Note: the PDK is modified. The flow below ran on ASAP7 with modified .lib files, in which the cells' delays, pin capacitances and power were randomly rescaled. The results are therefore not those of the original ASAP7. The other PDK files (.lef, .gds, wire RC) are unchanged.

## config.mk

```make
export PLATFORM = asap7
export DESIGN_NAME = exc_sweep_ctrl
export DESIGN_NICKNAME = d
export VERILOG_FILES = /design/src/rtl/exc_sweep_ctrl.sv
export SDC_FILE = /design/constraint.sdc
export NUM_CORES = 1
export LEC_CHECK = 0
export BC_NLDM_LIB_FILES = /design/modified/asap7sc7p5t_AO_RVT_FF_nldm_211120.lib /design/modified/asap7sc7p5t_INVBUF_RVT_FF_nldm_220122.lib /design/modified/asap7sc7p5t_OA_RVT_FF_nldm_211120.lib /design/modified/asap7sc7p5t_SIMPLE_RVT_FF_nldm_211120.lib /design/modified/asap7sc7p5t_SEQ_RVT_FF_nldm_220123.lib
export BUFFER_PORTS_ARGS = -buffer_cell BUFx2_ASAP7_75t_R
export CELL_PAD_IN_SITES_DETAIL_PLACEMENT = 1
export CELL_PAD_IN_SITES_GLOBAL_PLACEMENT = 1
export CORE_UTILIZATION = 35
export CORNER = BC
export CTS_CLUSTER_DIAMETER = 30
export DETAILED_ROUTE_END_ITERATION = 12
export GPL_TIMING_DRIVEN = 1
export HOLD_SLACK_MARGIN = 12.0
export PLACE_DENSITY = 0.66
export REMOVE_ABC_BUFFERS = 1
export SLEW_MARGIN = 20
export SYNTH_ARGS = -nofsm -noshare
export SYNTH_HDL_FRONTEND = slang
export SYNTH_SLANG_ARGS = --single-unit
```

## constraint.sdc

```tcl
# times in ps, capacitances in fF
create_clock -name i_clk -period 180 [get_ports i_clk]
set_input_delay 36 -clock i_clk [delete_from_list [all_inputs] [get_ports i_clk]]
set_output_delay 36 -clock i_clk [all_outputs]
set_load 10 [all_outputs]
```

## src/rtl/exc_sweep_ctrl.sv

```systemverilog
// Linear FTW sweep sequencer for the sine-excitation / sigma-delta path: settle then measure per point.
// Optional macro SWEEP_AUTOREPEAT_EN adds i_repeat to restart the sweep instead of finishing.
module exc_sweep_ctrl #(
  parameter int unsigned FTW_WIDTH  = 16,
  parameter int unsigned STEP_WIDTH = 8,
  parameter int unsigned CNT_WIDTH  = 16
) (
  input  logic                  i_clk,
  input  logic                  i_rst,
  input  logic                  i_start,
  input  logic                  i_abort,
`ifdef SWEEP_AUTOREPEAT_EN
  input  logic                  i_repeat,
`endif
  input  logic [FTW_WIDTH-1:0]  i_ftw_start,
  input  logic [FTW_WIDTH-1:0]  i_ftw_step,
  input  logic [STEP_WIDTH-1:0] i_n_steps,
  input  logic [CNT_WIDTH-1:0]  i_settle_cyc,
  input  logic [CNT_WIDTH-1:0]  i_meas_cyc,
  output logic [FTW_WIDTH-1:0]  o_ftw,
  output logic                  o_en,
  output logic                  o_phase_rst,
  output logic                  o_trig,
  output logic                  o_meas,
  output logic [STEP_WIDTH-1:0] o_step_idx,
  output logic                  o_busy,
  output logic                  o_done
);

  typedef enum logic [1:0] {
    ST_IDLE,
    ST_SETTLE,
    ST_MEASURE,
    ST_DONE
  } state_e;

  state_e                state_q, state_d;
  logic [CNT_WIDTH-1:0]  timer_q, timer_d;
  logic [STEP_WIDTH-1:0] step_idx_q, step_idx_d;
  logic [FTW_WIDTH-1:0]  ftw_q, ftw_d;
  logic [FTW_WIDTH-1:0]  ftw_start_q, ftw_start_d;
  logic [FTW_WIDTH-1:0]  ftw_step_q, ftw_step_d;
  logic [STEP_WIDTH-1:0] n_steps_q, n_steps_d;
  logic [CNT_WIDTH-1:0]  settle_q, settle_d;
  logic [CNT_WIDTH-1:0]  meas_q, meas_d;
  logic                  en_q, en_d;
  logic                  phase_rst_q, phase_rst_d;
  logic                  trig_q, trig_d;
  logic                  meas_win_q, meas_win_d;
  logic                  busy_q, busy_d;
  logic                  done_q, done_d;

  logic                  repeat_c;
  logic                  last_step_c;

`ifdef SWEEP_AUTOREPEAT_EN
  assign repeat_c = i_repeat;
`else
  assign repeat_c = 1'b0;
`endif

  assign last_step_c = (step_idx_q == STEP_WIDTH'(n_steps_q - STEP_WIDTH'(1)));

  // State, datapath and registered outputs
  always_ff @(posedge i_clk) begin
    if (i_rst) begin
      state_q     <= ST_IDLE;
      timer_q     <= '0;
      step_idx_q  <= '0;
      ftw_q       <= '0;
      ftw_start_q <= '0;
      ftw_step_q  <= '0;
      n_steps_q   <= '0;
      settle_q    <= '0;
      meas_q      <= '0;
      en_q        <= 1'b0;
      phase_rst_q <= 1'b0;
      trig_q      <= 1'b0;
      meas_win_q  <= 1'b0;
      busy_q      <= 1'b0;
      done_q      <= 1'b0;
    end else begin
      state_q     <= state_d;
      timer_q     <= timer_d;
      step_idx_q  <= step_idx_d;
      ftw_q       <= ftw_d;
      ftw_start_q <= ftw_start_d;
      ftw_step_q  <= ftw_step_d;
      n_steps_q   <= n_steps_d;
      settle_q    <= settle_d;
      meas_q      <= meas_d;
      en_q        <= en_d;
      phase_rst_q <= phase_rst_d;
      trig_q      <= trig_d;
      meas_win_q  <= meas_win_d;
      busy_q      <= busy_d;
      done_q      <= done_d;
    end
  end

  // Next state; output flags describe the state being entered
  always_comb begin
    state_d     = state_q;
    timer_d     = timer_q;
    step_idx_d  = step_idx_q;
    ftw_d       = ftw_q;
    ftw_start_d = ftw_start_q;
    ftw_step_d  = ftw_step_q;
    n_steps_d   = n_steps_q;
    settle_d    = settle_q;
    meas_d      = meas_q;
    en_d        = 1'b0;
    phase_rst_d = 1'b0;
    trig_d      = 1'b0;
    meas_win_d  = 1'b0;
    busy_d      = 1'b0;
    done_d      = 1'b0;

    case (state_q)
      ST_IDLE: begin
        if (i_start && !i_abort) begin
          ftw_start_d = i_ftw_start;
          ftw_step_d  = i_ftw_step;
          n_steps_d   = i_n_steps;
          settle_d    = i_settle_cyc;
          meas_d      = i_meas_cyc;
          ftw_d       = i_ftw_start;
          step_idx_d  = '0;
          busy_d      = 1'b1;
          if (i_n_steps == '0) begin
            state_d = ST_DONE;
            done_d  = 1'b1;
          end else begin
            state_d     = ST_SETTLE;
            timer_d     = i_settle_cyc;
            en_d        = 1'b1;
            phase_rst_d = 1'b1;
          end
        end
      end

      ST_SETTLE: begin
        if (i_abort) begin
          state_d = ST_IDLE;
        end else begin
          en_d   = 1'b1;
          busy_d = 1'b1;
          if (timer_q == '0) begin
            state_d    = ST_MEASURE;
            timer_d    = meas_q;
            meas_win_d = 1'b1;
            trig_d     = 1'b1;
          end else begin
            timer_d = timer_q - CNT_WIDTH'(1);
          end
        end
      end

      ST_MEASURE: begin
        if (i_abort) begin
          state_d = ST_IDLE;
        end else if (timer_q != '0) begin
          timer_d    = timer_q - CNT_WIDTH'(1);
          en_d       = 1'b1;
          meas_win_d = 1'b1;
          busy_d     = 1'b1;
        end else if (!last_step_c || repeat_c) begin
          // Next point, or wrap back to point 0 when auto-repeating
          state_d     = ST_SETTLE;
          timer_d     = settle_q;
          en_d        = 1'b1;
          phase_rst_d = 1'b1;
          busy_d      = 1'b1;
          if (last_step_c) begin
            step_idx_d = '0;
            ftw_d      = ftw_start_q;
          end else begin
            step_idx_d = step_idx_q + STEP_WIDTH'(1);
            ftw_d      = ftw_q + ftw_step_q;
          end
        end else begin
          state_d = ST_DONE;
          busy_d  = 1'b1;
          done_d  = 1'b1;
        end
      end

      ST_DONE: begin
        state_d = ST_IDLE;
      end

      default: begin
        state_d = ST_IDLE;
      end
    endcase
  end

  assign o_ftw       = ftw_q;
  assign o_en        = en_q;
  assign o_phase_rst = phase_rst_q;
  assign o_trig      = trig_q;
  assign o_meas      = meas_win_q;
  assign o_step_idx  = step_idx_q;
  assign o_busy      = busy_q;
  assign o_done      = done_q;

endmodule
```

## asap7_excerpts/config.mk

```make
# Excerpt of asap7/config.mk
# A value set with ?= is a default, which the design's own settings replace.
export DONT_USE_CELLS          = *x1p*_ASAP7* *xp*_ASAP7*
export DONT_USE_CELLS          += SDF* ICG*
export IO_PLACER_H             ?= M4
export IO_PLACER_V             ?= M5
export PLACE_DENSITY ?= 0.60
export MIN_ROUTING_LAYER       ?= M2
export MIN_CLK_ROUTING_LAYER   ?= M4
export MAX_ROUTING_LAYER       ?= M7
```

## asap7_excerpts/tech.lef

```lef
# Excerpt of asap7/lef/asap7_tech_1x_201209.lef
LAYER M1
  TYPE ROUTING ;
  DIRECTION VERTICAL ;
  PITCH 0.036 ;
  WIDTH 0.018 ;
END M1
LAYER M2
  TYPE ROUTING ;
  DIRECTION HORIZONTAL ;
  WIDTH 0.018 ;
  PITCH 0.045 0.036 ;
END M2
LAYER M3
  TYPE ROUTING ;
  DIRECTION VERTICAL ;
  PITCH 0.036 ;
  WIDTH 0.018 ;
END M3
LAYER M4
  TYPE ROUTING ;
  DIRECTION HORIZONTAL ;
  PITCH 0.048 ;
  WIDTH 0.024 ;
END M4
LAYER M5
  TYPE ROUTING ;
  DIRECTION VERTICAL ;
  PITCH 0.048 ;
  WIDTH 0.024 ;
END M5
LAYER M6
  TYPE ROUTING ;
  DIRECTION HORIZONTAL ;
  PITCH 0.064 ;
  WIDTH 0.032 ;
END M6
LAYER M7
  TYPE ROUTING ;
  DIRECTION VERTICAL ;
  PITCH 0.064 ;
  WIDTH 0.032 ;
  TYPE ROUTING ;
  DIRECTION VERTICAL ;
END M7
# Excerpt of asap7/lef/asap7sc7p5t_28_R_1x_220121a.lef
SITE asap7sc7p5t
  CLASS CORE ;
  SIZE 0.054 BY 0.270 ;
END asap7sc7p5t
```

## asap7_excerpts/setRC.tcl

```tcl
# Excerpt of asap7/setRC.tcl
# Resistance in kohm and capacitance in fF, per um of wire. Final timing uses extracted values instead.
set_layer_rc -layer M2 -resistance 4.62311E-02 -capacitance 1.84542E-01
set_layer_rc -layer M3 -resistance 3.63251E-02 -capacitance 1.53955E-01
set_layer_rc -layer M4 -resistance 2.03083E-02 -capacitance 1.89434E-01
set_layer_rc -layer M5 -resistance 1.93005E-02 -capacitance 1.71593E-01
set_layer_rc -layer M6 -resistance 1.18619E-02 -capacitance 1.76146E-01
set_layer_rc -layer M7 -resistance 1.25311E-02 -capacitance 1.47030E-01
set_wire_rc -signal -resistance 3.23151E-02 -capacitance 1.73323E-01
set_wire_rc -clock -resistance 5.13971E-02 -capacitance 1.44549E-01
```

## asap7_excerpts/modified/cells.lib

```liberty
/* Modified .lib (not the original ASAP7 values) */
/* Excerpt of the modified library that the flow read. It holds, for a selection of cell families,
   the type with the most instances after synthesis of the first run. Some cells of the worst setup
   path after layout of the first run are included. Delay tables are given for some arcs of that
   path, cut to the rows and columns near its slews and loads. Of an arc's conditions, only those
   that set its delay on the path are kept. Further tables are examples, with their first few index
   points only. All files have the units and conditions of the first. Other cells, attributes and
   tables are omitted. */
/* /design/modified/asap7sc7p5t_AO_RVT_FF_nldm_211120.lib (modified) */
library (asap7sc7p5t_AO_RVT_FF_nldm_211120) {
  delay_model : table_lookup;
  capacitive_load_unit (1,ff);
  leakage_power_unit : "1pW";
  time_unit : "1ps";
  voltage_unit : "1V";
  nom_voltage : 0.77;
  lu_table_template (delay_template_7x7_x1) {
    variable_1 : input_net_transition;
    variable_2 : total_output_net_capacitance;
  }
  cell (AO211x2_ASAP7_75t_R) {
    area : 0.23328;
    pin (Y) {
      direction : output;
      function : "(A1 * A2) + (B) + (C)";
      timing () {
        related_pin : "B";
        timing_sense : positive_unate;
        timing_type : combinational;
        when : "(A1 * !A2 * !C)";
        cell_fall (delay_template_7x7_x1) {
          index_1 ("5, 10, 20");
          index_2 ("1.44, 2.88");
          values ( \
            "11.8499, 13.5992", \
            "12.6498, 14.3891", \
            "14.1859, 15.9249" \
          );
        }
      }
    }
    pin (A1) {
      direction : input;
      capacitance : 1.13891;
    }
    pin (A2) {
      direction : input;
      capacitance : 1.07922;
    }
    pin (B) {
      direction : input;
      capacitance : 1.03031;
    }
    pin (C) {
      direction : input;
      capacitance : 1.07623;
    }
  }
  cell (AO21x1_ASAP7_75t_R) {
    area : 0.08748;
    leakage_power () {
      value : 38.5471;
    }
    pin (Y) {
      direction : output;
      function : "(A1 * A2) + (B)";
    }
    pin (A1) {
      direction : input;
      capacitance : 0.706809;
    }
    pin (A2) {
      direction : input;
      capacitance : 0.722957;
    }
    pin (B) {
      direction : input;
      capacitance : 0.723288;
    }
  }
}
/* /design/modified/asap7sc7p5t_INVBUF_RVT_FF_nldm_220122.lib (modified) */
library (asap7sc7p5t_INVBUF_RVT_FF_nldm_211120) {
  lu_table_template (delay_template_7x7_x1) {
    variable_1 : input_net_transition;
    variable_2 : total_output_net_capacitance;
  }
  cell (BUFx2_ASAP7_75t_R) {
    area : 0.0729;
    leakage_power () {
      value : 45.2289;
    }
    pin (Y) {
      direction : output;
      function : "A";
    }
    pin (A) {
      direction : input;
      capacitance : 0.623205;
    }
  }
  cell (BUFx6f_ASAP7_75t_R) {
    area : 0.1458;
    pin (Y) {
      direction : output;
      function : "A";
      timing () {
        related_pin : "A";
        timing_sense : positive_unate;
        timing_type : combinational;
        cell_fall (delay_template_7x7_x1) {
          index_1 ("10, 20");
          index_2 ("5.76, 11.52");
          values ( \
            "11.3879, 13.4862", \
            "13.7444, 15.8042" \
          );
        }
      }
    }
    pin (A) {
      direction : input;
      capacitance : 1.43981;
    }
  }
  cell (INVx1_ASAP7_75t_R) {
    area : 0.04374;
    leakage_power () {
      value : 15.9819;
    }
    pin (Y) {
      direction : output;
      function : "!A";
      timing () {
        related_pin : "A";
        timing_sense : negative_unate;
        timing_type : combinational;
        cell_rise (delay_template_7x7_x1) {
          index_1 ("5, 10");
          index_2 ("0.72, 1.44");
          values ( \
            "3.34624, 4.6186", \
            "4.2985, 5.70207" \
          );
        }
      }
    }
    pin (A) {
      direction : input;
      capacitance : 0.587996;
    }
  }
}
/* /design/modified/asap7sc7p5t_OA_RVT_FF_nldm_211120.lib (modified) */
library (asap7sc7p5t_OA_RVT_FF_nldm_211120) {
  lu_table_template (delay_template_7x7_x1) {
    variable_1 : input_net_transition;
    variable_2 : total_output_net_capacitance;
  }
  power_lut_template (power_template_7x7_x1) {
    variable_1 : input_transition_time;
    variable_2 : total_output_net_capacitance;
  }
  cell (OA211x2_ASAP7_75t_R) {
    area : 0.11664;
    leakage_power () {
      value : 80.2051;
    }
    pin (Y) {
      direction : output;
      function : "(A1 * B * C) + (A2 * B * C)";
      timing () {
        related_pin : "C";
        timing_sense : positive_unate;
        timing_type : combinational;
        when : "(A1 * A2 * B)";
        cell_fall (delay_template_7x7_x1) {
          index_1 ("5, 10");
          index_2 ("1.44, 2.88, 5.76");
          values ( \
            "16.5577, 18.3293, 21.1441", \
            "17.4891, 19.2689, 22.0915" \
          );
        }
      }
      internal_power () {
        related_pin : "C";
        when : "(!A1 * A2 * B)";
        rise_power (power_template_7x7_x1) {
          index_1 ("5, 10, 20");
          index_2 ("1.44, 2.88");
          values ( \
            "0.191078, 0.196073", \
            "0.189306, 0.194132", \
            "0.187107, 0.191184" \
          );
        }
      }
    }
    pin (A1) {
      direction : input;
      capacitance : 0.508696;
    }
    pin (A2) {
      direction : input;
      capacitance : 0.536194;
    }
    pin (B) {
      direction : input;
      capacitance : 0.410796;
    }
    pin (C) {
      direction : input;
      capacitance : 0.420425;
    }
  }
}
/* /design/modified/asap7sc7p5t_SIMPLE_RVT_FF_nldm_211120.lib (modified) */
library (asap7sc7p5t_SIMPLE_RVT_FF_nldm_250407) {
  lu_table_template (delay_template_7x7) {
    variable_1 : input_net_transition;
    variable_2 : total_output_net_capacitance;
  }
  power_lut_template (power_template_7x7) {
    variable_1 : input_transition_time;
    variable_2 : total_output_net_capacitance;
  }
  cell (AND3x1_ASAP7_75t_R) {
    area : 0.08748;
    cell_leakage_power : 42.5583;
    leakage_power () {
      value : 42.5583;
    }
    pin (Y) {
      direction : output;
      function : "(A * B * C)";
    }
    pin (A) {
      direction : input;
      capacitance : 0.627189;
    }
    pin (B) {
      direction : input;
      capacitance : 0.587949;
    }
    pin (C) {
      direction : input;
      capacitance : 0.6196;
    }
  }
  cell (AND5x2_ASAP7_75t_R) {
    area : 0.2916;
    pin (Y) {
      direction : output;
      function : "(A * B * C * D * E)";
      timing () {
        related_pin : "D";
        timing_sense : positive_unate;
        timing_type : combinational;
        cell_rise (delay_template_7x7) {
          index_1 ("10, 20");
          index_2 ("5.76, 11.52, 23.04");
          values ( \
            "35.9861, 44.8758, 60.7354", \
            "37.5457, 46.4382, 62.2996" \
          );
        }
      }
    }
    pin (A) {
      direction : input;
      capacitance : 1.04316;
    }
    pin (B) {
      direction : input;
      capacitance : 0.997056;
    }
    pin (C) {
      direction : input;
      capacitance : 1.02757;
    }
    pin (D) {
      direction : input;
      capacitance : 0.995606;
    }
    pin (E) {
      direction : input;
      capacitance : 0.984355;
    }
  }
  cell (MAJx2_ASAP7_75t_R) {
    area : 0.13122;
    cell_leakage_power : 91.3443;
    leakage_power () {
      value : 91.3443;
    }
    pin (Y) {
      direction : output;
      function : "(A * B) + (A * C) + (B * C)";
      timing () {
        related_pin : "A";
        timing_sense : positive_unate;
        timing_type : combinational;
        cell_rise (delay_template_7x7) {
          index_1 ("5, 10, 20");
          index_2 ("1.44, 2.88, 5.76");
          values ( \
            "10.7173, 12.3754, 15.212", \
            "11.6488, 13.3043, 16.134", \
            "13.4913, 15.142, 17.965" \
          );
        }
      }
    }
    pin (A) {
      direction : input;
      capacitance : 0.732699;
    }
    pin (B) {
      direction : input;
      capacitance : 1.38828;
    }
    pin (C) {
      direction : input;
      capacitance : 1.19554;
    }
  }
  cell (NAND2x1_ASAP7_75t_R) {
    area : 0.08748;
    cell_leakage_power : 31.3998;
    leakage_power () {
      value : 31.3998;
    }
    pin (Y) {
      direction : output;
      function : "(!A) + (!B)";
      timing () {
        related_pin : "A";
        timing_sense : negative_unate;
        timing_type : combinational;
        cell_rise (delay_template_7x7) {
          index_1 ("5, 10, 20");
          index_2 ("0.72, 1.44, 2.88");
          values ( \
            "4.88561, 6.14704, 8.59906", \
            "5.91821, 7.18717, 9.65588", \
            "7.74541, 9.25527, 11.8213" \
          );
        }
      }
      internal_power () {
        related_pin : "B";
        rise_power (power_template_7x7) {
          index_1 ("5, 10, 20");
          index_2 ("0.72, 1.44");
          values ( \
            "0.160575, 0.17556", \
            "0.146454, 0.159455", \
            "0.141462, 0.14924" \
          );
        }
      }
    }
    pin (A) {
      direction : input;
      capacitance : 0.917133;
    }
    pin (B) {
      direction : input;
      capacitance : 0.918467;
    }
  }
  cell (NOR2x1_ASAP7_75t_R) {
    area : 0.08748;
    cell_leakage_power : 33.9459;
    leakage_power () {
      value : 33.9459;
    }
    pin (Y) {
      direction : output;
      function : "(!A * !B)";
      timing () {
        related_pin : "A";
        timing_sense : negative_unate;
        timing_type : combinational;
        cell_rise (delay_template_7x7) {
          index_1 ("5, 10, 20");
          index_2 ("0.72, 1.44");
          values ( \
            "5.28561, 6.75721", \
            "6.23502, 7.75359", \
            "7.45817, 9.26872" \
          );
        }
      }
    }
    pin (A) {
      direction : input;
      capacitance : 0.980496;
    }
    pin (B) {
      direction : input;
      capacitance : 0.993771;
    }
  }
  cell (OR2x2_ASAP7_75t_R) {
    area : 0.08748;
    cell_leakage_power : 53.3995;
    leakage_power () {
      value : 53.3995;
    }
    pin (Y) {
      direction : output;
      function : "(A) + (B)";
      timing () {
        related_pin : "A";
        timing_sense : positive_unate;
        timing_type : combinational;
        cell_rise (delay_template_7x7) {
          index_1 ("5, 10");
          index_2 ("1.44, 2.88");
          values ( \
            "9.85575, 11.4809", \
            "10.9326, 12.5536" \
          );
        }
      }
    }
    pin (A) {
      direction : input;
      capacitance : 0.574119;
    }
    pin (B) {
      direction : input;
      capacitance : 0.572042;
    }
  }
  cell (XNOR2x2_ASAP7_75t_R) {
    area : 0.16038;
    pin (Y) {
      direction : output;
      function : "(A * B) + (!A * !B)";
      timing () {
        related_pin : "A";
        timing_sense : negative_unate;
        timing_type : combinational;
        when : "!B";
        cell_fall (delay_template_7x7) {
          index_1 ("10, 20");
          index_2 ("1.44, 2.88");
          values ( \
            "18.8672, 20.7482", \
            "20.6104, 22.4831" \
          );
        }
      }
    }
    pin (A) {
      direction : input;
      capacitance : 1.10388;
    }
    pin (B) {
      direction : input;
      capacitance : 1.03463;
    }
  }
  cell (XOR2x2_ASAP7_75t_R) {
    area : 0.16038;
    cell_leakage_power : 85.1688;
    leakage_power () {
      value : 85.1688;
    }
    pin (Y) {
      direction : output;
      function : "(A * !B) + (!A * B)";
    }
    pin (A) {
      direction : input;
      capacitance : 1.01574;
    }
    pin (B) {
      direction : input;
      capacitance : 1.10337;
    }
  }
}
/* /design/modified/asap7sc7p5t_SEQ_RVT_FF_nldm_220123.lib (modified) */
library (asap7sc7p5t_SEQ_RVT_FF_nldm_220123) {
  lu_table_template (delay_template_7x7) {
    variable_1 : input_net_transition;
    variable_2 : total_output_net_capacitance;
  }
  power_lut_template (passive_power_template_7x1) {
    variable_1 : input_transition_time;
  }
  cell (DFFHQNx1_ASAP7_75t_R) {
    area : 0.2916;
    leakage_power () {
      value : 113.024;
    }
    pin (QN) {
      direction : output;
      function : "IQN";
      timing () {
        related_pin : "CLK";
        timing_sense : non_unate;
        timing_type : rising_edge;
        cell_rise (delay_template_7x7) {
          index_1 ("20, 40, 80");
          index_2 ("2.88, 5.76");
          values ( \
            "27.5357, 32.9154", \
            "29.7246, 35.1036", \
            "32.5712, 37.9511" \
          );
        }
      }
    }
    pin (CLK) {
      direction : input;
      capacitance : 0.610752;
      internal_power () {
        when : "(!D * !QN)";
        fall_power (passive_power_template_7x1) {
          index_1 ("5, 10");
          values ( \
            "0.620447, 0.615439" \
          );
        }
      }
    }
    pin (D) {
      direction : input;
      capacitance : 0.726979;
    }
    ff (IQN,IQNN) {
      clocked_on : "CLK";
      next_state : "!D";
    }
  }
}
```

# results with the modified .lib
* The excerpt's cells in the synthesized netlist of the first run
** Cells by type
- DFFHQNx1 :: number 104, area of all instances 30.326 um^2
- NAND2x1 :: number 87, area of all instances 7.611 um^2
- OA211x2 :: number 76, area of all instances 8.865 um^2
- INVx1 :: number 48, area of all instances 2.100 um^2
- BUFx2 :: number 46, area of all instances 3.353 um^2
- AO21x1 :: number 43, area of all instances 3.762 um^2
- OR2x2 :: number 23, area of all instances 2.012 um^2
- XOR2x2 :: number 20, area of all instances 3.208 um^2
- NOR2x1 :: number 19, area of all instances 1.662 um^2
- XNOR2x2 :: number 17, area of all instances 2.726 um^2
- AND3x1 :: number 16, area of all instances 1.400 um^2
- MAJx2 :: number 11, area of all instances 1.443 um^2
- BUFx6f :: number 4, area of all instances 0.583 um^2
- AND5x2 :: number 2, area of all instances 0.583 um^2
- AO211x2 :: number 1, area of all instances 0.233 um^2
- types not in the excerpt (27) :: number 200, area of all instances 23.984 um^2
- total :: number 717, area of all instances 93.851 um^2

* Worst setup path after layout of the first run, arc by arc
Extracted parasitics: loads include the wires, and delays are computed at the effective capacitance, not at the whole load.
** Launch
- Kind :: register to register
- Clock arrival at the launching flip-flop :: 40.0 ps
** Arc by arc
- DFFHQNx1 :: arc CLK -> QN, edges rise -> rise, input wire delay 0.0 ps, input transition 21.3 ps, fanout 3, load capacitance 3.15 fF, cell delay 28.0 ps
- AND5x2 :: arc D -> Y, edges rise -> rise, input wire delay 0.4 ps, input transition 16.6 ps, fanout 2, load capacitance 1.82 fF, cell delay 30.9 ps
- XNOR2x2 :: arc A -> Y, edges rise -> fall, input wire delay 0.1 ps, input transition 12.8 ps, fanout 2, load capacitance 1.92 fF, cell delay 19.9 ps
- AO211x2 :: arc B -> Y, edges fall -> fall, input wire delay 0.2 ps, input transition 7.3 ps, fanout 1, load capacitance 0.86 fF, cell delay 11.5 ps
- AO221x2 :: arc C -> Y, edges fall -> fall, input wire delay 0.1 ps, input transition 4.3 ps, fanout 5, load capacitance 5.00 fF, cell delay 22.0 ps
- OA21x2 :: arc A2 -> Y, edges fall -> fall, input wire delay 0.5 ps, input transition 14.5 ps, fanout 5, load capacitance 5.56 fF, cell delay 15.4 ps
- BUFx6f :: arc A -> Y, edges fall -> fall, input wire delay 0.6 ps, input transition 12.4 ps, fanout 10, load capacitance 7.29 fF, cell delay 11.8 ps
- OA211x2 :: arc C -> Y, edges fall -> fall, input wire delay 1.7 ps, input transition 9.6 ps, fanout 1, load capacitance 1.17 fF, cell delay 17.1 ps
- AOI211x1 :: arc B -> Y, edges fall -> rise, input wire delay 0.1 ps, input transition 6.3 ps, fanout 1, load capacitance 1.23 fF, cell delay 8.1 ps
** End of the path
- Data arrival time :: 208.7 ps
- Data required time :: 212.0 ps
- Path slack :: 3.3 ps

# results with the modified .lib
==> flow_summary.toml, run 1 <==
[placement]
hpwl_after_detailed_placement_um = 1640
dp_slack_ps = 0.824
numPortBuffers = 105
placer_congestion = 0.548

[yosys]
postSynthCellCount = 717
syn_avg_cell_area_um2 = 0.131
post_synth_num_cell_types = 42
seq_area_frac_synth_pct = 32.3
synth_top_flop_cell = "DFFHQNx1_ASAP7_75t_R"
yosys_register_bits = 104
synth_async_sr_flop_share_pct = 0
yosys_warnings = 1
netlist_area_um2 = 93.9

[timing]
headroom_to_the_max_slew_limit_pct = 65.5
post-route-period-util_pct = 98.2
achievable-frequency_mhz = 5660
setup_viol = 0
skew_ps = 4.70
max_slew.worst_pin.slew_ps = 111
setup_total_negative_slack_ps = 0
final_critical_period_ps = 177
finalHoldViolCount = 0
final_max_tran_viols = 0
worst_slack_ps = 3.30
fin_worst_hold_slack_ps = 16.3

[detailed_routing]
avgViaCountPerCell = 7.28
num_vias = 7375
drtIter0Drc = 132
detail_route.wirelength_um = 2300
remaining_drc_errors = 0
firstDrtPassIters = 4
detailroute.wirelength.m4_um = 132
drt-m2-wl_um = 926
post_drt_wl_per_cell_um = 2.27
final_antenna_net_count = 0
m3_wirelength_um = 1180

[clock_network]
clock_tree.htree_level_count = 3
clock_latency_at_the_later_pin_of_the_worst_skew_pair_ps = 41
cts_tree = "done"
cts.sinks = 104
clkSlewWorstSetupHoldPaths_ps = 21
clk_root_buffer_cell = "BUFx4_ASAP7_75t_R"
clock_buffers_created_by_tritoncts = 9
cts-root-to-sink-buffers = 2

[cells_and_area]
area.sequential_um2 = 30.3
layout_area_growth_over_synthesis_pct = 20.9
fillers = 1651
finish.utilization_pct = 42.9
layout.nets = 965
drive_above_1_share_pct = 49.0
multi_input_comb_area_um2 = 57.2
antenna_cells_inserted = 0

[setup_path]
critical_path.reg2reg.endpoint = "o_ftw[6]"
worstSetupStartpointType = "register"
startpoint = "n_steps_q[3]"
worstSetupPathType = "reg -> reg"
worstPathMaxFanout = 10
worst_r2r_path_depth = 8
critical_path_required_ps = 212
rrSetupSlack_ps = 3
arrival_ps = 209
worst_setup_path_end_kind = "register"
setup.worst_path.end = "o_ftw[6]"
timing.rr.start = "n_steps_q[3]"

[run_status]
status = "finished clean"

[floorplanning]
floorplan.core_area_um2 = 264
rows = 60
floorplan.initialDensity_pct = 35.5
die_w_um = 18.4
design.portCount = 106
fp.dieH_um = 18.4
die_area_um2 = 338

[global_route]
grt_first_pass_wirelength_um = 3630
track_usage_pct = 8.16
groute.layer.m4.usage_pct = 1.72
groute.layer.m3.usage_pct = 17.6
grt.overflow.total = 0
gr-usage-m2_pct = 18.2
first_global_vias = 7300
global_route.peak_usage_layer = "M2"
grt_max_degree = 106

[hold_path]
path_category_of_the_worst_min_delay_check = "in -> reg"
worst_hold_start = "i_ftw_start[11]"

[power]
power.ir.vdd_worst_v = 0.00858
pwr_density_cell_mw_per_mm2 = 19600
leakage_nw = 44.3

[job]
drv.max_cap_violation_count = 0
## cell type report
type	count	area share, %
inverters	48	1.85
well taps	120	3.08
flip-flops and latches	104	26.7
clock inverters	5	1.03
clock buffers	11	1.58
multi-input cells	510	50.5
repair buffers	215	15.3
## how the worst min path moves through the flow
stage | cells after the start | to
floorplan | 1 | o_ftw[1]
CTS | 4 | o_ftw[3]
global placement | 1 | o_ftw[1]
global route | 3 | meas_q[6]
detailed placement | 1 | o_ftw[1]
finish | 4 | o_ftw[11]
## per-layer routing
layer	part of all wire, %	up-vias
M4	5.7	65
M3	51	311
M7	0	-
M2	40	4091
M1	-	2908
M6	0	0
M5	2.9	0
## placed cells by master, fill, tap and decap left out, types with 13 or more instances in the layout
cell type             Yosys  layout
OA211x2_ASAP7_75t_R      76      76
DFFHQNx1_ASAP7_75t_R    104     104
AOI211x1_ASAP7_75t_R     15      15
XNOR2x2_ASAP7_75t_R      17      17
OR2x2_ASAP7_75t_R        23      23
BUFx3_ASAP7_75t_R         5      52
AOI21x1_ASAP7_75t_R      16      16
OR3x1_ASAP7_75t_R        21      20
AO21x1_ASAP7_75t_R       43      43
AND2x2_ASAP7_75t_R       15      15
OAI22x1_ASAP7_75t_R      13      13
NAND2x1_ASAP7_75t_R      87      87
AO32x1_ASAP7_75t_R       14      14
OA21x2_ASAP7_75t_R       28      29
BUFx2_ASAP7_75t_R        46     155
NOR2x1_ASAP7_75t_R       19      19
OAI21x1_ASAP7_75t_R      15      15
XOR2x2_ASAP7_75t_R       20      20
INVx1_ASAP7_75t_R        48      48
AND3x1_ASAP7_75t_R       16      16
## cell usage after synthesis, types with 3 or more instances
cell / count / share of area (%)
NAND2x2_ASAP7_75t_R: 3 / 0.47
AND2x2_ASAP7_75t_R: 15 / 1.4
BUFx6f_ASAP7_75t_R: 4 / 0.62
MAJx2_ASAP7_75t_R: 11 / 1.5
AND5x1_ASAP7_75t_R: 3 / 0.37
INVx1_ASAP7_75t_R: 48 / 2.2
OR4x1_ASAP7_75t_R: 6 / 0.65
AOI211x1_ASAP7_75t_R: 15 / 2.8
AND3x1_ASAP7_75t_R: 16 / 1.5
NAND2x1_ASAP7_75t_R: 87 / 8.1
AO21x1_ASAP7_75t_R: 43 / 4.0
OA22x2_ASAP7_75t_R: 3 / 0.47
OA211x2_ASAP7_75t_R: 76 / 9.4
AND4x1_ASAP7_75t_R: 12 / 1.3
NAND3x1_ASAP7_75t_R: 7 / 1.2
AO221x1_ASAP7_75t_R: 7 / 1.1
AOI21x1_ASAP7_75t_R: 16 / 2.0
BUFx3_ASAP7_75t_R: 5 / 0.47
XNOR2x2_ASAP7_75t_R: 17 / 2.9
OA21x2_ASAP7_75t_R: 28 / 3.0
AO22x1_ASAP7_75t_R: 3 / 0.42
OAI22x1_ASAP7_75t_R: 13 / 2.0
OR2x2_ASAP7_75t_R: 23 / 2.1
OAI21x1_ASAP7_75t_R: 15 / 1.9
XOR2x2_ASAP7_75t_R: 20 / 3.4
AOI22x1_ASAP7_75t_R: 4 / 0.62
BUFx2_ASAP7_75t_R: 46 / 3.6
NOR2x1_ASAP7_75t_R: 19 / 1.8
DFFHQNx1_ASAP7_75t_R: 104 / 32
OR3x1_ASAP7_75t_R: 21 / 2.0
AO32x1_ASAP7_75t_R: 14 / 1.7
## metrics by stage
step | cell area, µm² | total power, mW | instances
detailed placement | 106 | 1.55 | 936
global placement | 106 | 1.54 | 936
floorplan | 89.4 | 1.37 | 661
CTS | 112 | 2.23 | 1004
global route | 113 | 2.29 | 1013
finish | 113 | 2.22 | 1013
## registers in the layout (all words and copies together) (netlist names), 2 cells and up
| name | count |
|---|---|
| n_steps_q | 8 |
| o_step_idx | 8 |
| o_ftw | 16 |
| state_q | 2 |
| settle_q | 16 |
| timer_q | 16 |
| ftw_step_q | 16 |
| meas_q | 16 |
## timing repair
action | 4_1_cts | 5_1_grt
setup buffers | 1 | 9
cloned | 1 | 0
pin swaps | 0 | 6
endpoints found under the setup margin | 2 | 16
gates resized for setup | 0 | 2
hold buffers | 50 | 0
endpoints found under the hold margin | 52 | 0
## report_power, final
part           internal [mW]  switching (mW)  leakage (nW)
clock network          0.283           0.379          1.09
logic                  0.331           0.359          30.5
registers              0.804          0.0666          12.7
## critical path: stages (launching register included)
cell and delay (ps):
DFFHQNx1_ASAP7_75t_R 28, AND5x2_ASAP7_75t_R 31, XNOR2x2_ASAP7_75t_R 20, AO211x2_ASAP7_75t_R 11
AO221x2_ASAP7_75t_R 22, OA21x2_ASAP7_75t_R 15, BUFx6f_ASAP7_75t_R 12, OA211x2_ASAP7_75t_R 17
AOI211x1_ASAP7_75t_R 8
## logic make-up (layout without fill, tap and decap cells)
| group | after synthesis | count (layout) | synth area share [%] |
|---|---|---|---|
| AOI/OAI and AO/OA | 240 | 241 | 30.2 |
| and+or+nand+nor | 220 | 220 | 22.4 |
| DFF | 104 | 104 | 32.3 |
| buffers and inverters | 104 | 279 | 7.02 |
| xor gates and xnor gates | 37 | 37 | 6.32 |
| adders and majority gates | 12 | 12 | 1.76 |
Power figures use the tool's default switching activity.
==> run 2: changes to the inputs <==
--- a/config.mk
+++ b/config.mk
@@ -15,7 +15,7 @@
 export DETAILED_ROUTE_END_ITERATION = 12
 export GPL_TIMING_DRIVEN = 1
 export HOLD_SLACK_MARGIN = 12.0
-export PLACE_DENSITY = 0.66
+export PLACE_DENSITY = 0.64
 export REMOVE_ABC_BUFFERS = 1
 export SLEW_MARGIN = 20
 export SYNTH_ARGS = -nofsm -noshare
==> constraint.sdc (replaced) <==
# times in ps, capacitances in fF
create_clock -name i_clk -period 190 [get_ports i_clk]
set_input_delay 38 -clock i_clk [delete_from_list [all_inputs] [get_ports i_clk]]
set_output_delay 38 -clock i_clk [all_outputs]
set_load 10 [all_outputs]
# results with the modified .lib
==> run 2 against run 1 <==
Net effect:
- largest power group unchanged
- critical endpoint is now o_ftw[10]
- die area unchanged
- sequential share of layout area up 0.64 points
- worst hold slack better by 1.5 ps
- utilization down 1.0 points
- critical path type unchanged
==> flow_summary.toml, run 2 (same netlist as run 1, synthesis figures left out) <==
[run_status]
status = "finished clean"

[setup_path]
critical_path.cell_chain = "AND5x1 -> XNOR2x2 -> AO211x2 -> AO221x1 -> OA21x2 -> OA211x2 -> AO21x1 -> AND2x2"
worstSetupStartpointType = "register"
arrival_ps = 223
rrSetupSlack_ps = 5
worst_setup_path_end_kind = "register"
worstSetupPathType = "reg -> reg"
cp_num_buf_inv = 0
critical_path.top_delay_family = "compound AO/OA/AOI/OAI gates"
timing.critical_path.slowest_stage_cell = "AND5x1_ASAP7_75t_R"
critical_path_required_ps = 228
critical-path-max-stage-delay_ps = 33
worstPathMaxFanout = 14

[timing]
fin_worst_hold_slack_ps = 17.7
final_critical_period_ps = 185
post-route-period-util_pct = 97.3
finalHoldViolCount = 0
final_max_tran_viols = 0
setup_viol = 0
headroom_to_the_max_slew_limit_pct = 62.8
skew_ps = 3.96
max_slew.worst_pin.slew_ps = 119
rsz0062_at_grt = "false"
achievable-frequency_mhz = 5410

[hold_path]
path_category_of_the_worst_min_delay_check = "in -> reg"

[floorplanning]
design.portCount = 106
die_w_um = 18.4
floorplan.initialDensity_pct = 35.5
die_area_um2 = 338
floorplan.core_area_um2 = 264
rows = 60
fp.dieH_um = 18.4

[detailed_routing]
num_vias = 7248
firstDrtPassIters = 4
remaining_drc_errors = 0
avgViaCountPerCell = 7.34
detail_route.wirelength_um = 2260
drtIter0Drc = 110
final_antenna_net_count = 0
post_drt_wl_per_cell_um = 2.28

[placement]
placer_congestion = 0.545
placed_cells_incl_taps = 922
hpwl_after_detailed_placement_um = 1650
numPortBuffers = 105

[cells_and_area]
antenna_cells_inserted = 0
final_common_cell = "BUFx2_ASAP7_75t_R"
commonest_cells_after_routing_fill_and_taps_aside = "BUFx2_ASAP7_75t_R, DFFHQNx1_ASAP7_75t_R, NAND2x1_ASAP7_75t_R, OA211x2_ASAP7_75t_R, INVx1_ASAP7_75t_R"
drive_above_1_share_pct = 47.3
layout_area_growth_over_synthesis_pct = 18.1
finish.cell_count_without_fillers = 987
multi_input_comb_area_um2 = 56.9
layout.nets = 939
area.sequential_um2 = 30.3
fillers = 1660

[clock_network]
cts_setup_buffers = 0
clock_latency_at_the_later_pin_of_the_worst_skew_pair_ps = 41
clkSlewWorstSetupHoldPaths_ps = 22
resized_cells_post_cts = 0
ctsHoldBuffers = 49
cts.sinks = 104
clock_tree.htree_level_count = 3
clk_root_buffer_cell = "BUFx4_ASAP7_75t_R"
cts_tree = "done"
cts-root-to-sink-buffers = 2
clock_buffers_created_by_tritoncts = 9

[power]
power.ir.vdd_worst_v = 0.00504
pwr_density_cell_mw_per_mm2 = 18700
leakage_nw = 42.5

[job]
drv.max_cap_violation_count = 0

[global_route]
grt.overflow.total = 0
grt_first_pass_wirelength_um = 3610
grt_max_degree = 106
track_usage_pct = 8.10
first_global_vias = 7254
run 2: per-stage QoR:
| stage | util (%) | area (µm²) | setup WS (ps) | power, mW | TNS (ps) |
|---|---|---|---|---|---|
| global route | 41.9 | 111 | 0.457 | 2.14 | 0 |
| finish | 41.9 | 111 | 5.06 | 2.07 | 0 |
| CTS | 41.9 | 111 | 6.53 | 2.09 | 0 |
| detailed placement | 39.4 | 104 | 7.31 | 1.45 | 0 |
| floorplan | - | 89.4 | -112 | 1.29 | -5644 |
| global placement | 39.4 | 104 | 7.37 | 1.44 | 0 |
run 2: cell type report:
cell class | instances | area share, %
repair buffers | 190 | 13.2
flip-flops and latches | 104 | 27.4
clock buffers | 12 | 1.72
clock inverters | 4 | 1.21
well taps | 120 | 3.16
multi-input cells | 509 | 51.4
inverters | 48 | 1.89
run 2: report_power, final:
part	switching, mW	total, mW	leakage, nW	internal (mW)
registers	0.0672	0.829	12.7	0.761
clock network	0.357	0.634	1.10	0.277
logic	0.325	0.611	28.7	0.285
total	0.750	2.07	42.5	1.32
run 2: worst min-delay path, cell delays in order:
cell and delay (ps):
BUFx2_ASAP7_75t_R 13, OR4x1_ASAP7_75t_R 10, INVx1_ASAP7_75t_R 4
run 2: metal layers:
layer	vias to the layer above	wire [µm]	global-route usage (%)
M3	287	1150	17.1
M5	0	69	1.99
M4	58	126	2.05
M2	4049	910	18.1
M6	0	0	0
M7	-	0	0.0333
M1	2854	-	-
run 2: worst paths after layout:
check,from,end,cells after the start
worst min-delay path,i_abort,o_trig,3
worst max-delay path,n_steps_q[3],o_ftw[10],8
worst min register to register,o_ftw[1],o_ftw[1],1
worst max register to register,n_steps_q[3],o_ftw[10],8
==> run 3: changes to the inputs <==
--- a/config.mk
+++ b/config.mk
@@ -16,6 +16,7 @@
 export GPL_TIMING_DRIVEN = 1
 export HOLD_SLACK_MARGIN = 12.0
 export PLACE_DENSITY = 0.64
+export RECOVER_POWER = 25
 export REMOVE_ABC_BUFFERS = 1
 export SLEW_MARGIN = 20
 export SYNTH_ARGS = -nofsm -noshare
# results with the modified .lib
==> run 3 against run 2 <==
Net effect:
- sequential cell count did not move
- wire length barely moved
- clock-buffer cell count did not move
- non-clock buffer count did not move
- die area did not move
- fmax barely moved
- final area barely moved
- first-iteration DRC count did not move
- via count fell by 0.40%
- sequential power barely moved
- register-to-register slack barely moved
- critical path depth did not move
- largest cell class unchanged
==> flow_summary.toml, run 3 (same netlist as run 1, synthesis figures left out) <==
[run_status]
status = "finished clean"

[detailed_routing]
drt-m2-wl_um = 906
avgViaCountPerCell = 7.31
num_vias = 7219
remaining_drc_errors = 0
final_antenna_net_count = 0
detailroute.wirelength.m4_um = 128
m3_wirelength_um = 1150
firstDrtPassIters = 4
drtIter0Drc = 110
post_drt_wl_per_cell_um = 2.28
detail_route.wirelength_um = 2250

[placement]
placed_cells_incl_taps = 922
numPortBuffers = 105
placer_congestion = 0.545
hpwl_after_detailed_placement_um = 1650

[timing]
rsz0062_at_grt = "false"
final_max_tran_viols = 0
setup_viol = 0
headroom_to_the_max_slew_limit_pct = 62.7
final_critical_period_ps = 185
skew_ps = 3.81
achievable-frequency_mhz = 5410
finalHoldViolCount = 0
max_slew.worst_pin.slew_ps = 119
post-route-period-util_pct = 97.3
setup_total_negative_slack_ps = 0

[floorplanning]
fp.dieH_um = 18.4
rows = 60
die_w_um = 18.4
floorplan.core_area_um2 = 264
die_area_um2 = 338
floorplan.initialDensity_pct = 35.5
design.portCount = 106

[clock_network]
cts-root-to-sink-buffers = 2
cts.sinks = 104
clock_latency_at_the_later_pin_of_the_worst_skew_pair_ps = 40
clk_root_buffer_cell = "BUFx4_ASAP7_75t_R"
clkSlewWorstSetupHoldPaths_ps = 22
clock_tree.htree_level_count = 3
cts_tree = "done"
clock_buffers_created_by_tritoncts = 9
cts_setup_buffers = 0
resized_cells_post_cts = 0
ctsHoldBuffers = 49

[power]
pwr_density_cell_mw_per_mm2 = 18700
totalPowerFinal_mw = 2.07
leakage_nw = 42.4
power.ir.vdd_worst_v = 0.00506

[cells_and_area]
layout_area_growth_over_synthesis_pct = 18.0
antenna_cells_inserted = 0
commonest_cells_after_routing_fill_and_taps_aside = "BUFx2_ASAP7_75t_R, DFFHQNx1_ASAP7_75t_R, NAND2x1_ASAP7_75t_R, OA211x2_ASAP7_75t_R, INVx1_ASAP7_75t_R"
drive_above_1_share_pct = 47.3
finish.cell_count_without_fillers = 987
layout.nets = 939
fillers = 1660
final_common_cell = "BUFx2_ASAP7_75t_R"
finish.utilization_pct = 41.9

[setup_path]
critical_path_required_ps = 228
startpoint = "n_steps_q[3]"
worstSetupPathType = "reg -> reg"
arrival_ps = 223
timing.rr.start = "n_steps_q[3]"
worstPathMaxFanout = 14
worst_r2r_path_depth = 8
worst_setup_path_end_kind = "register"
worstSetupStartpointType = "register"

[hold_path]
path_category_of_the_worst_min_delay_check = "in -> reg"
worst_hold_start = "i_abort"
holdPathStages = 3

[global_route]
grt_first_pass_wirelength_um = 3610
track_usage_pct = 8.10
grt_max_degree = 106
grt.overflow.total = 0
first_global_vias = 7254

[job]
drv.max_cap_violation_count = 0
-- run 3: changes by cell type in the layout (fill, tap and decap cells not counted) --
cell	previous run	this run
BUFx3_ASAP7_75t_R	31	29
BUFx2_ASAP7_75t_R	154	156
-- run 3: final timing paths --
path	endpoint	slack [ps]
worst max-delay path	o_ftw[10]	5
worst min-delay path	o_trig	18
worst max register to register	o_ftw[10]	5
worst min register to register	o_ftw[1]	29
-- run 3: per-layer routing --
layer	share of wire, %	GRT usage (%)	up-vias
M6	0	0	0
M2	40	18.1	4027
M7	0	0.0333	-
M3	51	17.1	277
M5	3.1	1.99	0
M1	-	-	2854
M4	5.7	2.05	61
-- run 3: cell type report --
| class | instances | area (µm²) | share of cell area [%] |
|---|---|---|---|
| clock buffer | 12 | 1.91 | 1.72 |
| clock inverter | 4 | 1.34 | 1.21 |
| inverter | 48 | 2.10 | 1.90 |
| multi-input combinational | 509 | 56.9 | 51.4 |
| sequential | 104 | 30.3 | 27.4 |
| tap | 120 | 3.50 | 3.16 |
| timing repair buffer | 190 | 14.6 | 13.2 |
-- run 3: metrics by stage --
stage / hold WS [ps] / setup WS, ps / area, µm²
floorplan: 25.8 / -112 / 89.4
global placement: 27.4 / 7.37 / 104
detailed placement: 27.9 / 7.31 / 104
CTS: 15.7 / 6.53 / 111
global route: 15.1 / 0.457 / 111
finish: 17.6 / 5.22 / 111
-- run 3: worst max-delay path, stage by stage, from the launching register on --
cell	delay [ps]
DFFHQNx1_ASAP7_75t_R	29
AND5x1_ASAP7_75t_R	33
XNOR2x2_ASAP7_75t_R	21
AO211x2_ASAP7_75t_R	11
AO221x1_ASAP7_75t_R	21
OA21x2_ASAP7_75t_R	21
OA211x2_ASAP7_75t_R	20
AO21x1_ASAP7_75t_R	10
AND2x2_ASAP7_75t_R	13
-- run 3: where the power goes --
group	total, mW	leakage (nW)	internal [mW]	switching [mW]
Sequential	0.829	12.7	0.761	0.0671
Combinational	0.609	28.6	0.284	0.325
Clock	0.634	1.10	0.277	0.357
Total	2.07	42.4	1.32	0.749
